## config.mk

```make
export PLATFORM = ihp-sg13g2
export DESIGN_NAME = mem_access_ctrl_flat
export DESIGN_NICKNAME = d
export VERILOG_FILES = /design/src/rtl/mem_access_ctrl_if.sv /design/src/rtl/mem_access_ctrl.sv /design/src/flat_wrapper.sv
export SDC_FILE = /design/constraint.sdc
export NUM_CORES = 1
export LEC_CHECK = 0
export ABC_AREA = 0
export BUFFER_PORTS_ARGS = -buffer_cell sg13g2_buf_2
export CORE_ASPECT_RATIO = 1.2
export CORE_MARGIN = 22
export CORE_UTILIZATION = 40
export DETAILED_ROUTE_END_ITERATION = 7
export PLACE_DENSITY_LB_ADDON = 0.15
export SYNTH_ARGS = -nofsm -noshare
export SYNTH_HDL_FRONTEND = slang
export SYNTH_SLANG_ARGS = --single-unit
```

## constraint.sdc

```tcl
create_clock -name i_clk -period 1.4 [get_ports i_clk]
set_input_delay 0.28 -clock i_clk [delete_from_list [all_inputs] [get_ports i_clk]]
set_output_delay 0.28 -clock i_clk [all_outputs]
set_load 0.03 [all_outputs]
```

## src/rtl/mem_access_ctrl_if.sv

```systemverilog
// ----------------------------------------------------------------------------
// mem_access_ctrl_if
// Groups the MEM-stage request/response signals and the data-memory req/ack
// port of mem_access_ctrl into one bundle.
//   i_mem_read / i_mem_write  load / store request from MEM control
//   i_addr / i_wdata          byte address and store data
//   o_stall                   pipeline hold
//   o_rdata / o_rdata_valid   load result and its one-cycle valid pulse
//   o_err                     one-cycle pulse, access aborted
//   o_dm_req / o_dm_we        DM request and write enable
//   o_dm_addr / o_dm_wdata    latched DM address and write data
//   i_dm_ack / i_dm_rdata     DM completion and read data
// Modport slave is the controller's view; master is the surrounding
// pipeline + memory view.
// ----------------------------------------------------------------------------
interface mem_access_ctrl_if;
    logic        i_mem_read;
    logic        i_mem_write;
    logic [31:0] i_addr;
    logic [31:0] i_wdata;
    logic        o_stall;
    logic [31:0] o_rdata;
    logic        o_rdata_valid;
    logic        o_err;
    logic        o_dm_req;
    logic        o_dm_we;
    logic [31:0] o_dm_addr;
    logic [31:0] o_dm_wdata;
    logic        i_dm_ack;
    logic [31:0] i_dm_rdata;

    modport slave (
        input  i_mem_read, i_mem_write, i_addr, i_wdata, i_dm_ack, i_dm_rdata,
        output o_stall, o_rdata, o_rdata_valid, o_err,
               o_dm_req, o_dm_we, o_dm_addr, o_dm_wdata
    );

    modport master (
        output i_mem_read, i_mem_write, i_addr, i_wdata, i_dm_ack, i_dm_rdata,
        input  o_stall, o_rdata, o_rdata_valid, o_err,
               o_dm_req, o_dm_we, o_dm_addr, o_dm_wdata
    );
endinterface

```

## src/rtl/mem_access_ctrl.sv

```systemverilog
// ----------------------------------------------------------------------------
// mem_access_ctrl
// Sequences MEM-stage loads/stores against a variable-latency DM req/ack
// port. Stalls the pipeline until the access finishes, returns load data,
// aborts misaligned or timed-out accesses and counts stall cycles.
// Ports:
//   i_clk        clock, rising edge
//   i_rst_n      asynchronous active-low reset
//   bus          mem_access_ctrl_if.slave (MEM-side and DM-side signals)
//   o_stall_cnt  saturating count of cycles with o_stall=1
//
//   state | meaning
//   ------+--------------------------------------------------------------
//   IDLE  | waiting for a request; stalls combinationally when one appears
//   REQ   | DM request outstanding, waiting for ack or timeout
//   DONE  | access complete; load data valid for one cycle
//   ERR   | access aborted (misaligned, read+write, or timeout)
// ----------------------------------------------------------------------------
module mem_access_ctrl #(
    parameter int TIMEOUT = 15,
    parameter int WAIT_W  = 4,
    parameter int CNT_W   = 16
) (
    input  logic             i_clk,
    input  logic             i_rst_n,
    mem_access_ctrl_if.slave bus,
    output logic [CNT_W-1:0] o_stall_cnt
);

    typedef enum logic [1:0] {
        ST_IDLE,
        ST_REQ,
        ST_DONE,
        ST_ERR
    } state_t;

    localparam logic [WAIT_W-1:0] WAIT_TOP = WAIT_W'(TIMEOUT - 1);

    state_t            state_q, state_d;
    logic [WAIT_W-1:0] wait_q;
    logic [31:0]       addr_q;
    logic [31:0]       wdata_q;
    logic              we_q;
    logic [31:0]       rdata_q;
    logic [CNT_W-1:0]  stall_cnt_q;
    logic              stall;
    logic              start;
    logic              start_ok;

    assign start    = bus.i_mem_read | bus.i_mem_write;
    assign start_ok = (bus.i_addr[1:0] == 2'b00) & ~(bus.i_mem_read & bus.i_mem_write);

    always_ff @(posedge i_clk or negedge i_rst_n) begin
        if (!i_rst_n) begin
            state_q <= ST_IDLE;
        end else begin
            state_q <= state_d;
        end
    end

    always_comb begin
        state_d = state_q;
        stall   = 1'b0;
        case (state_q)
            ST_IDLE: begin
                if (start) begin
                    stall   = 1'b1;
                    state_d = start_ok ? ST_REQ : ST_ERR;
                end
            end
            ST_REQ: begin
                stall = 1'b1;
                // Ack takes priority over an expiring wait timer.
                if (bus.i_dm_ack) begin
                    state_d = ST_DONE;
                end else if (wait_q == '0) begin
                    state_d = ST_ERR;
                end
            end
            ST_DONE: state_d = ST_IDLE;
            ST_ERR:  state_d = ST_IDLE;
            default: state_d = ST_IDLE;
        endcase
    end

    // Wait timer counts down from TIMEOUT-1; terminal count 0 in REQ without
    // ack is the last permitted request cycle.
    always_ff @(posedge i_clk or negedge i_rst_n) begin
        if (!i_rst_n) begin
            wait_q  <= '0;
            addr_q  <= '0;
            wdata_q <= '0;
            we_q    <= 1'b0;
            rdata_q <= '0;
        end else begin
            if (state_q == ST_IDLE && state_d == ST_REQ) begin
                addr_q  <= bus.i_addr;
                wdata_q <= bus.i_wdata;
                we_q    <= bus.i_mem_write;
                wait_q  <= WAIT_TOP;
            end
            if (state_q == ST_REQ && !bus.i_dm_ack && wait_q != '0) begin
                wait_q <= wait_q - 1'b1;
            end
            if (state_q == ST_REQ && bus.i_dm_ack && !we_q) begin
                rdata_q <= bus.i_dm_rdata;
            end
            // Any abort clears the returned load data.
            if (state_d == ST_ERR && state_q != ST_ERR) begin
                rdata_q <= '0;
            end
        end
    end

    always_ff @(posedge i_clk or negedge i_rst_n) begin
        if (!i_rst_n) begin
            stall_cnt_q <= '0;
        end else if (stall && stall_cnt_q != '1) begin
            stall_cnt_q <= stall_cnt_q + 1'b1;
        end
    end

    assign bus.o_stall       = stall;
    assign bus.o_dm_req      = (state_q == ST_REQ);
    assign bus.o_dm_we       = (state_q == ST_REQ) & we_q;
    assign bus.o_dm_addr     = addr_q;
    assign bus.o_dm_wdata    = wdata_q;
    assign bus.o_rdata       = rdata_q;
    assign bus.o_rdata_valid = (state_q == ST_DONE) & ~we_q;
    assign bus.o_err         = (state_q == ST_ERR);
    assign o_stall_cnt       = stall_cnt_q;

endmodule

```

## src/flat_wrapper.sv

```systemverilog
// flat-port wrapper written by rule: the top's interface ports become plain ports
module mem_access_ctrl_flat 
#(
    parameter int TIMEOUT = 15,
    parameter int WAIT_W  = 4,
    parameter int CNT_W   = 16
)
  (i_clk, i_rst_n, o_stall_cnt, bus_i_mem_read, bus_i_mem_write, bus_i_addr, bus_i_wdata, bus_i_dm_ack, bus_i_dm_rdata, bus_o_stall, bus_o_rdata, bus_o_rdata_valid, bus_o_err, bus_o_dm_req, bus_o_dm_we, bus_o_dm_addr, bus_o_dm_wdata);
  mem_access_ctrl_if bus_i ();
  input  logic i_clk;
  input  logic i_rst_n;
  output logic [CNT_W-1:0] o_stall_cnt;
  input wire logic [$bits(bus_i.i_mem_read)-1:0] bus_i_mem_read;
  input wire logic [$bits(bus_i.i_mem_write)-1:0] bus_i_mem_write;
  input wire logic [$bits(bus_i.i_addr)-1:0] bus_i_addr;
  input wire logic [$bits(bus_i.i_wdata)-1:0] bus_i_wdata;
  input wire logic [$bits(bus_i.i_dm_ack)-1:0] bus_i_dm_ack;
  input wire logic [$bits(bus_i.i_dm_rdata)-1:0] bus_i_dm_rdata;
  output wire logic [$bits(bus_i.o_stall)-1:0] bus_o_stall;
  output wire logic [$bits(bus_i.o_rdata)-1:0] bus_o_rdata;
  output wire logic [$bits(bus_i.o_rdata_valid)-1:0] bus_o_rdata_valid;
  output wire logic [$bits(bus_i.o_err)-1:0] bus_o_err;
  output wire logic [$bits(bus_i.o_dm_req)-1:0] bus_o_dm_req;
  output wire logic [$bits(bus_i.o_dm_we)-1:0] bus_o_dm_we;
  output wire logic [$bits(bus_i.o_dm_addr)-1:0] bus_o_dm_addr;
  output wire logic [$bits(bus_i.o_dm_wdata)-1:0] bus_o_dm_wdata;
  assign bus_i.i_mem_read = bus_i_mem_read;
  assign bus_i.i_mem_write = bus_i_mem_write;
  assign bus_i.i_addr = bus_i_addr;
  assign bus_i.i_wdata = bus_i_wdata;
  assign bus_i.i_dm_ack = bus_i_dm_ack;
  assign bus_i.i_dm_rdata = bus_i_dm_rdata;
  assign bus_o_stall = bus_i.o_stall;
  assign bus_o_rdata = bus_i.o_rdata;
  assign bus_o_rdata_valid = bus_i.o_rdata_valid;
  assign bus_o_err = bus_i.o_err;
  assign bus_o_dm_req = bus_i.o_dm_req;
  assign bus_o_dm_we = bus_i.o_dm_we;
  assign bus_o_dm_addr = bus_i.o_dm_addr;
  assign bus_o_dm_wdata = bus_i.o_dm_wdata;
  mem_access_ctrl #(.TIMEOUT(TIMEOUT), .WAIT_W(WAIT_W), .CNT_W(CNT_W)) u_core (.i_clk(i_clk), .i_rst_n(i_rst_n), .bus(bus_i), .o_stall_cnt(o_stall_cnt));
endmodule
```

==> impl_results.md, run 1 <==
- Status: finished with violations
- Failing checks: fanout limit
- Root Buffer: buf_8
- Buffers plus inverters on the worst setup path: 3
- Die area: 38000 um2
- DR iter-0 viols: 179
- Crit-path cells: buf_2 > nor2b_2 > buf_2 > and2_1 > buf_4
- Overall Global Routing Usage: 7.98%
- Multi-input gate area: 2940 um2
- First-pass DRT Iterations: 4
- Crit path launch type: flop
- H-Tree Depth: 5
- Post-synthesis register bit count: 119
- Num CTS Buffers: 49
- Via count: 4107
- Clock Sinks: 119
- Slew HR: 86.3%
- Synth area leader: dfrbpq_1
- Most used cell, CP: buf_2
- Clock Latency Late Sink: 0.36 ns
- Fill cells: 1153
- Syn_nets: 502
- Routed wire length per instance: 31.1 um
- Vias/cell: 5.65
- Cell count after synthesis: 401
- Final setup fails: 0
- Final Cell Area: 13100 um2
- R2r setup slk: 0.12 ns
- F_max: 749 MHz
- Die Ht: 209 um
- Cell Area, Synth: 9110 um2
- Ys flop type: dfrbpq_1
- Seq. cell area: 5830 um2
- Number of slew-limit violations in the final report: 0
- Final Cycle Share: 95.3%
- Bufs on Longest Clock Path: 3
- CP max stage delay: 0.20 ns
- Final setup margin: 0.0652 ns
- Antenna-violating nets left: 0
- Most common cell in the netlist: dfrbpq_1
- Critical path arrival: 1.05 ns
- Core Util, Final: 58.8%
- Number of diodes: 0
- Routed Wire Length: 22.6 mm
- Clock transition at path regs: 0.02 ns
- Synth cell count leaders: 119 x dfrbpq_1, 74 x nand2_1, 65 x mux2_1
- Dpl hpwl: 18.1 mm
- Critical Path Slowest Stage Cell: dfrbpq_2
- Kind of critical path: flop to output pin
- CTS tree: done
- Final hold slack: 0.0918 ns
- N_taps: 0
- Place WS: 0.00740 ns
- Core area: 22300 um2
- PortBufs: 217
- Slew @ Worst Pin: 0.344 ns
- DRC: 0
- Pins over their fanout limit: 1
- Initial core utilization: 40.8%
- Max-Cap Viols: 0
- Ys Warns: 1
- Power density cells: 1250 nW/um2
- # hold bufs at CTS: 0
- Ratio of cells with drive above 1 in the final layout: 42.4%
- First-pass GRT wire length: 33.7 mm
- Sequential area share after synthesis: 64.0%
- Mean Syn Cell Area: 22.7 um2
- Clock skew: 0.00362 ns
- GPL Wtd Cong: 0.607
- Worst path top cell family by delay: buffers and inverters
- Minimum clock period: 1.33 ns
- Area growth syn-to-layout: 44.1%
- Final Hold Fails: 0
- Post-synth top area share: 64.0%
- VDD IR max: 14700 uV
- Overflow after GRT: 0
- DIE WIDTH: 182 um
- Largest net degree at the start of global routing: 17
- CP endpoint kind: output pin
- Synth top area cells: dfrbpq_1 64%, mux2_1 13%, nand2_1 5.9%
- Io pins: 218
- Path category of the worst min-delay check: primary input to flop
- Initial antenna violation count: 0
- Worst EP required: 1.12 ns
- Dpl cell area: 11500 um2
- Leak Pwr: 691 nW
- Final nets: 821
- Vias in the first global route: 4507
- Yosys cell types: 27
- Row count: 43
- Critical path fanouts, max: 4
[registers in the layout (all words and copies together) (netlist names)]
name / cells
u_core.bus.o_rdata: 32
u_core.wait_q: 4
u_core.we_q: 1
u_core.state_q: 2
u_core.bus.o_dm_wdata: 32
u_core.o_stall_cnt: 16
u_core.bus.o_dm_addr: 32
[timing repair]
action                                  in CTS  in global routing
resized for setup                            4                  6
setup buffers                                3                  5
endpoints found under the setup margin       4                 20
pin swaps                                    0                  1
[layout make-up]
type                       count  area share (%)
clock buffer                  49            11.5
sequential                   119            44.4
inverter                       6           0.263
timing repair buffer         290            21.1
multi-input combinational    254            22.4
clock inverter                 9           0.373
[worst paths after layout]
check / end / start / cells after the start
max in group asynchronous: u_core.o_stall_cnt[3]$_DFFE_PN0P_ / i_rst_n / 3
min in group asynchronous: u_core.bus.o_dm_addr[5]$_DFFE_PN0P_ / i_rst_n / 1
setup reg to reg: u_core.wait_q[1]$_DFFE_PN0P_ / u_core.state_q[0]$_DFF_PN0_ / 11
setup / recovery: bus_o_dm_we / u_core.state_q[0]$_DFF_PN0_ / 5
hold reg to reg: u_core.bus.o_dm_addr[0]$_DFFE_PN0P_ / u_core.bus.o_dm_addr[0]$_DFFE_PN0P_ / 1
hold / removal: u_core.bus.o_rdata[2]$_DFFE_PN0P_ / bus_i_dm_rdata[2] / 3
[placed cells by master (no fill, tap or decap), types with 3 or more instances in the layout]
cell,n
buf_1,40
and2_1,12
o21ai_1,6
nand2_1,74
dfrbpq_1,118
inv_1,14
buf_16,16
buf_8,46
nor2_1,7
nor3_2,3
a21o_1,4
nand3_1,9
xnor2_1,5
nand4_1,7
buf_2,234
a22oi_1,34
mux2_1,65
buf_4,3
a21oi_1,13
[tightest hold or removal path, stage by stage]
cell	delay, ns
buf_2	0.06
nand2_1	0.03
a22oi_1	0.05
[per-stage QoR]
step                 TNS [ns]  std cells  total power, W
detailed placement          0        661          0.0117
global route        -0.000947        727          0.0171
global placement            0        661          0.0116
finish                      0        727          0.0164
floorplan                   0        401         0.00980
CTS                         0        722          0.0164
[per-layer routing]
metal	vias to the layer above	global-route usage (%)	wire, um	share of wire (%)
Metal5	-	0	0	0
Metal4	0	0	91	0.40
Metal3	23	12.6	10100	45
Metal2	1916	20.1	12400	55
Metal1	2168	-	-	-
[where the power goes]
| group | internal [W] | switching (W) |
|---|---|---|
| Clock | 0.00340 | 0.00130 |
| Sequential | 0.00665 | 0.000571 |
| Combinational | 0.00176 | 0.00270 |
[logic make-up (layout without fill, tap and decap cells)]
logic type / count (synthesis) / count (layout) / synth area share [%]
XOR/XNOR: 6 / 6 / 0.957
multiplexers: 65 / 65 / 13.0
buffers and inverters: 28 / 354 / 3.91
AND/OR/NAND/NOR: 126 / 126 / 11.7
AO/OA/AOI/OAI: 57 / 57 / 6.50
flip-flops: 119 / 119 / 64.0
Note: power is estimated with default switching activity, not from simulation.
==> run 2, diff against run 1 <==
--- a/config.mk
+++ b/config.mk
@@ -9,7 +9,8 @@
 export BUFFER_PORTS_ARGS = -buffer_cell sg13g2_buf_2
 export CORE_ASPECT_RATIO = 1.2
 export CORE_MARGIN = 22
-export CORE_UTILIZATION = 40
+export CORE_UTILIZATION = 50
+export CTS_BUF_LIST = sg13g2_buf_4
 export DETAILED_ROUTE_END_ITERATION = 7
 export PLACE_DENSITY_LB_ADDON = 0.15
 export SYNTH_ARGS = -nofsm -noshare
==> run 2 against run 1 <==
  * Largest power group unchanged
  * Flip-flop and latch count is the same
  * The run still ends with fanout limit unresolved
  * Wire length shrank 3.2%
  * Total power shrank 15%
  * Worst hold slack lost 0.013 ns
  * Die area shrank 16%
  * Cell count shrank 1.4%
  * Critical path type unchanged
  * Combinational power is essentially flat
  * Non-clock buffer count shrank 10
  * Maximum frequency shrank 2.0%
==> impl_results.md, run 2 (same netlist as run 1, synthesis figures left out) <==
- Status: finished with violations
- Failing checks: fanout limit
- CTS tree: done
- Initial antenna violation count: 0 (unchanged)
- Max-Cap Viols: 0 (unchanged)
- Overall Global Routing Usage: 8.97% (+1.0 points)
- Routed wire length per instance: 30.5 um (-1.9%)
- Ratio of cells with drive above 1 in the final layout: 41.4% (-0.94 points)
- Fill cells: 817 (-29%)
- Crit path launch type: flop
- Area growth syn-to-layout: 34.1%
- Most frequent cells in the layout: 225 x buf_2, 118 x dfrbpq_1, 74 x nand2_1, 65 x mux2_1, 54 x buf_4
- GPL Wtd Cong: 0.614 (+1.2%)
- DRC: 0 (unchanged)
- Detail Route Metal4 WL: 484 um (+430%)
- Core area: 17700 um2 (-21%)
- Highest routed layer: Metal4
- H-Tree Depth: 5 (unchanged)
- Number of slew-limit violations in the final report: 0 (unchanged)
- Number of diodes: 0 (unchanged)
- Critical path fanouts, max: 4 (unchanged)
- Setup_tns: 0 ns (unchanged)
- PortBufs: 217 (unchanged)
- Vias/cell: 5.78 (+2.2%)
- DIE WIDTH: 167 um (-8.0%)
- Sw Ratio: 30.1% (+2.2 points)
- DR WL Metal3: 9.45 mm (-6.7%)
- VDD IR max: 19700 uV (+34%)
- Bufs on Longest Clock Path: 3 (unchanged)
- Clock Latency Late Sink: 0.38 ns (+0.02 ns)
- Slew HR: 85.2% (-1.1 points)
- RSZ-0062 raised after global routing: yes
- First-pass GRT wire length: 32.0 mm (-5.0%)
- Initial core utilization: 51.6% (+11 points)
- Routed Wire Length: 21.9 mm (-3.2%)
- Core Util, Final: 69.2% (+10 points)
- Wl on Metal2: 12.0 mm (-3.6%)
- Die Ht: 192 um (-8.3%)
- Multi-input gate area: 2930 um2 (-0.25%)
- Register share of total power: 51.7% (+7.6 points)
- Final Cycle Share: 97.3% (+2.0 points)
- First-pass DRT Iterations: 5 (+1)
- Antenna-violating nets left: 0 (unchanged)
- Clock skew: 0.0113 ns (+0.00769 ns)
- DR iter-0 viols: 201 (+12%)
- Pint: 0.00972 W (-18%)
- Die area: 32100 um2 (-16%)
- Critical path arrival: 1.08 ns (+0.03 ns)
- F_max: 734 MHz (-2.0%)
- Seq. cell area: 5830 um2 (unchanged)
- Final setup fails: 0 (unchanged)
- Largest net degree at the start of global routing: 17 (unchanged)
- Final nets: 811 (-1.2%)
- Minimum clock period: 1.36 ns (+0.0277 ns)
- Logic pwr share: 32.3% (+5.1 points)
- CP endpoint kind: output pin
- Slew @ Worst Pin: 0.371 ns (+0.0270 ns)
- Dpl hpwl: 17.8 mm (-1.7%)
- Clock Sinks: 119 (unchanged)
- Kind of critical path: flop to output pin
- Clk pwr share: 16.0% (-13 points)
- Row count: 38 (-12%)
- Pins over their fanout limit: 1 (unchanged)
- Vias in the first global route: 4318 (-4.2%)
- Commonest non-fill, non-tap cell in the layout: buf_2
- NetSw: 0.00418 W (-8.4%)
- Num CTS Buffers: 49 (unchanged)
- Leak Pwr: 431 nW (-38%)
- Final Hold Fails: 0 (unchanged)
- Via count: 4141 (+0.83%)
- Root Buffer: buf_4
- Clock transition at path regs: 0.03 ns (about the same)
- Path category of the worst min-delay check: primary input to flop
- Worst EP required: 1.12 ns (about the same)
- Overflow after GRT: 0 (unchanged)
- N_taps: 0 (unchanged)
- Power density cells: 1140 nW/um2 (-8.8%)
- Io pins: 218 (unchanged)
## run 2: cell count changes in the layout (fill, tap and decap cells not counted), sizes merged
cell / previous run / this run
buf: 339 / 329
## run 2: metal layers
| metal | up-vias | global-route usage, % |
|---|---|---|
| Metal3 | 78 | 13.6 |
| Metal5 | - | 0 |
| Metal1 | 2132 | - |
| Metal4 | 0 | 0 |
| Metal2 | 1931 | 23.5 |
## run 2: final timing paths
kind / startpoint / endpoint / slack, ns / cells after the start
max in group asynchronous: i_rst_n / u_core.bus.o_rdata[31]$_DFFE_PN0P_ / 0.78 / 3
max: u_core.state_q[0]$_DFF_PN0_ / bus_o_dm_we / 0.04 / 5
min in group asynchronous: i_rst_n / u_core.bus.o_dm_addr[0]$_DFFE_PN0P_ / 0.23 / 1
max reg2reg: u_core.state_q[0]$_DFF_PN0_ / u_core.bus.o_dm_wdata[3]$_DFFE_PN0P_ / 0.12 / 6
min: bus_i_dm_rdata[14] / u_core.bus.o_rdata[14]$_DFFE_PN0P_ / 0.08 / 3
min reg2reg: u_core.bus.o_dm_addr[0]$_DFFE_PN0P_ / u_core.bus.o_dm_addr[0]$_DFFE_PN0P_ / 0.27 / 1
## run 2: per-stage QoR
stage | instance area [um2] | power (W) | setup slack, ns | instances | hold WS (ns)
4_1_cts | 12100 | 0.0139 | -0.00854 | 714 | 0.0625
2_1_floorplan | 9110 | 0.00980 | 0.233 | 401 | 0.291
5_1_grt | 12200 | 0.0145 | -0.0148 | 717 | 0.0408
6_report | 12200 | 0.0139 | 0.0374 | 717 | 0.0785
3_5_place_dp | 11300 | 0.0116 | 0.0439 | 656 | 0.265
3_3_place_gp | 11300 | 0.0115 | 0.0932 | 656 | 0.264
## run 2: what timing repair did
item	4_1_cts	5_1_grt
endpoints found under the setup margin	3	3
resized for setup	7	3
pin swaps	0	2
setup buffers	0	3
hold buffers	0	0
hold endpoints to repair	0	0
## run 2: final cells by class
class | count | share of cell area, %
repair buffers | 280 | 21.8
clock buffers | 49 | 5.82
multi-input cells | 254 | 24.0
clock inverters | 9 | 0.401
flip-flops and latches | 119 | 47.7
inverters | 6 | 0.267
## run 2: critical path: stages (launching register included)
cell and delay (ns):
dfrbpq_2 0.20, buf_8 0.08, nor2b_2 0.13, buf_8 0.10
and2_1 0.11, buf_8 0.09
## run 2: power groups by stage
stage | logic [W] | registers, W | clock network, W
floorplan | 0.00141 | 0.00839 | 0
global placement | 0.00430 | 0.00722 | 0
detailed placement | 0.00440 | 0.00724 | 0
CTS | 0.00444 | 0.00720 | 0.00223
global route | 0.00477 | 0.00730 | 0.00241
finish | 0.00449 | 0.00719 | 0.00222
==> run 3, diff against run 2 <==
==> constraint.sdc (replaced) <==
create_clock -name i_clk -period 1.4 [get_ports i_clk]
set_input_delay 0.28 -clock i_clk [delete_from_list [all_inputs] [get_ports i_clk]]
set_output_delay 0.28 -clock i_clk [all_outputs]
set_load 0.01 [all_outputs]
==> run 3 against run 2 <==
  * The run still ends with fanout limit unresolved
  * Clock power hardly changed
  * Die area stayed put
  * Total power is 8.2% lower
==> impl_results.md, run 3 (same netlist as run 1, synthesis figures left out) <==
- Status: finished with violations
- Failing checks: fanout limit
- Leak Pwr: 434 nW (+0.78%)
- Initial core utilization: 51.6% (unchanged)
- Hold endpoint: u_core.bus.o_rdata[15]$_DFFE_PN0P_
- First-pass DRT Iterations: 4 (-1)
- Core area: 17700 um2 (unchanged)
- # hold bufs at CTS: 0 (unchanged)
- Die area: 32100 um2 (unchanged)
- Critical path arrival: 1.03 ns (-0.05 ns)
- Area growth syn-to-layout: 32.8%
- Slew @ Worst Pin: 0.384 ns (+0.0123 ns)
- Dpl cell area: 11300 um2 (-0.50%)
- Num CTS Buffers: 49 (unchanged)
- Hold path depth: 3 (unchanged)
- Antenna-violating nets left: 0 (unchanged)
- CP max stage delay: 0.24 ns (+0.04 ns)
- Most frequent cells in the layout: 229 x buf_2, 118 x dfrbpq_1, 74 x nand2_1, 65 x mux2_1, 57 x buf_4
- Minimum clock period: 1.31 ns (-0.0564 ns)
- Clock Latency Late Sink: 0.38 ns (about the same)
- Hold wc startpoint: bus_i_dm_rdata[15]
- Routed wire length per instance: 31.4 um (+3.0%)
- Number of diodes: 0 (unchanged)
- Most used cell, CP: buf_2
- Buffers plus inverters on the worst setup path: 2 (-1)
- Final Hold Fails: 0 (unchanged)
- Root Buffer: buf_4
- R2r setup slk: 0.16 ns (+0.04 ns)
- Setup_tns: 0 ns (unchanged)
- Via count: 4146 (+0.12%)
- Slew HR: 84.7% (-0.49 points)
- Vias/cell: 5.81 (+0.68%)
- F_max: 766 MHz (+4.3%)
- Critical path fanouts, max: 8 (+4)
- Final nets: 807 (-0.49%)
- Final Cell Area: 12100 um2 (-1.0%)
- Overflow after GRT: 0 (unchanged)
- CTS tree: done
- Power density cells: 1060 nW/um2 (-7.3%)
- Ratio of cells with drive above 1 in the final layout: 41.7% (+0.23 points)
- VDD IR max: 14800 uV (-25%)
- Dpl hpwl: 18.0 mm (+1.5%)
- Largest net degree at the start of global routing: 17 (unchanged)
- Number of slew-limit violations in the final report: 0 (unchanged)
- RR Startpoint: u_core.wait_q[0]$_DFFE_PN0P_
- Worst EP required: 1.12 ns (about the same)
- Clock skew: 0.0126 ns (+0.00133 ns)
- Non-filler cells, final: 713 (-0.56%)
- DRC: 0 (unchanged)
- Clock Sinks: 119 (unchanged)
- End of the worst register-to-register path: u_core.bus.o_rdata[3]$_DFFE_PN0P_
- CP endpoint kind: output pin
- Initial antenna violation count: 0 (unchanged)
- Vias in the first global route: 4416 (+2.3%)
- Worst path top cell family by delay: flip-flops
- Overall Global Routing Usage: 9.31% (+0.34 points)
- Dpl cells: 654 (-0.30%)
- Commonest non-fill, non-tap cell in the layout: buf_2
- H-Tree Depth: 5 (unchanged)
- Max-Cap Viols: 0 (unchanged)
- Row count: 38 (unchanged)
- RSZ-0062 raised after global routing: no
- Critical Path Slowest Stage Cell: dfrbpq_2
- Crit path launch type: flop
- DIE WIDTH: 167 um (unchanged)
- Kind of critical path: flop to output pin
- Routed Wire Length: 22.4 mm (+2.4%)
- Path category of the worst min-delay check: primary input to flop
- Final Cycle Share: 93.3% (-4.0 points)
- GPL Wtd Cong: 0.608 (-1.0%)
- Die Ht: 192 um (unchanged)
- First-pass GRT wire length: 33.0 mm (+3.1%)
- Crit-path cells: nor2b_2 > buf_2 > and2_1 > buf_2
- Bufs on Longest Clock Path: 3 (unchanged)
- R2R depth: 7 (+1)
- Pins over their fanout limit: 1 (unchanged)
- Io pins: 218 (unchanged)
- Final setup fails: 0 (unchanged)
- DR iter-0 viols: 266 (+32%)
- N_taps: 0 (unchanged)
- PortBufs: 217 (unchanged)
- Power, Total: 0.0128 W (-8.2%)
- Clock transition at path regs: 0.04 ns (about the same)
[run 3: changes by cell type in the layout (fill, tap and decap cells not counted)]
cell / previous run / this run
nor3_2: 2 / 3
buf_1: 39 / 36
buf_2: 225 / 229
nor3_1: 3 / 2
buf_4: 54 / 57
buf_8: 11 / 3
[run 3: how the worst max path moves through the flow]
| stage | startpoint | to | slack [ns] | cells past startpoint |
|---|---|---|---|---|
| CTS | u_core.state_q[1]$_DFF_PN0_ | bus_o_dm_we | 0.02 | 5 |
| floorplan | bus_i_addr[0] | u_core.bus.o_dm_addr[10]$_DFFE_PN0P_ | 0.36 | 5 |
| global placement | bus_i_addr[0] | u_core.bus.o_dm_addr[30]$_DFFE_PN0P_ | 0.1 | 6 |
| global route | u_core.state_q[0]$_DFF_PN0_ | bus_o_dm_we | 0.008 | 4 |
| detailed placement | u_core.wait_q[0]$_DFFE_PN0P_ | u_core.bus.o_rdata[5]$_DFFE_PN0P_ | 0.05 | 7 |
| finish | u_core.state_q[0]$_DFF_PN0_ | bus_o_dm_we | 0.09 | 4 |
[run 3: repair_timing]
| action | CTS | global route |
|---|---|---|
| setup buffers | 0 | 1 |
| pin swaps | 0 | 2 |
| gates resized for setup | 3 | 4 |
| setup endpoints to repair | 2 | 15 |
[run 3: worst register-to-register path, delay by kind of cell, from the launching register on]
kind	cells	stage delay, ns
AO/OA/AOI/OAI	2	0.19
buffers and inverters	3	0.41
flip-flops	1	0.23
AND/OR/NAND/NOR	2	0.28
[run 3: cell type report]
class | count | area, um2
Sequential cell | 119 | 5830
Fill cell | 817 | 5560
Multi-Input combinational cell | 254 | 2940
Timing Repair Buffer | 276 | 2530
Clock buffer | 49 | 711
Clock inverter | 9 | 49.0
Inverter | 6 | 32.7
[run 3: metal layers]
| layer | share of wire [%] | global-route usage, % | wire (um) |
|---|---|---|---|
| Metal2 | 55 | 24.1 | 12200 |
| Metal3 | 43 | 14.3 | 9630 |
| Metal4 | 2.5 | 0.0713 | 560 |
| Metal5 | 0 | 0 | 0 |
[run 3: stage by stage]
stage / setup WS [ns] / utilization (%) / hold slack (ns)
2_1_floorplan: 0.360 / - / 0.281
3_3_place_gp: 0.0960 / 63.9 / 0.264
3_5_place_dp: 0.0460 / 63.9 / 0.265
4_1_cts: 0.0193 / 68.3 / 0.0534
5_1_grt: 0.00759 / 68.5 / 0.0330
6_report: 0.0938 / 68.5 / 0.0683
[run 3: power by group]
group          internal [W]  switching [W]
Sequential          0.00663       0.000577
Clock               0.00129       0.000941
Combinational       0.00166        0.00165
Total               0.00958        0.00317
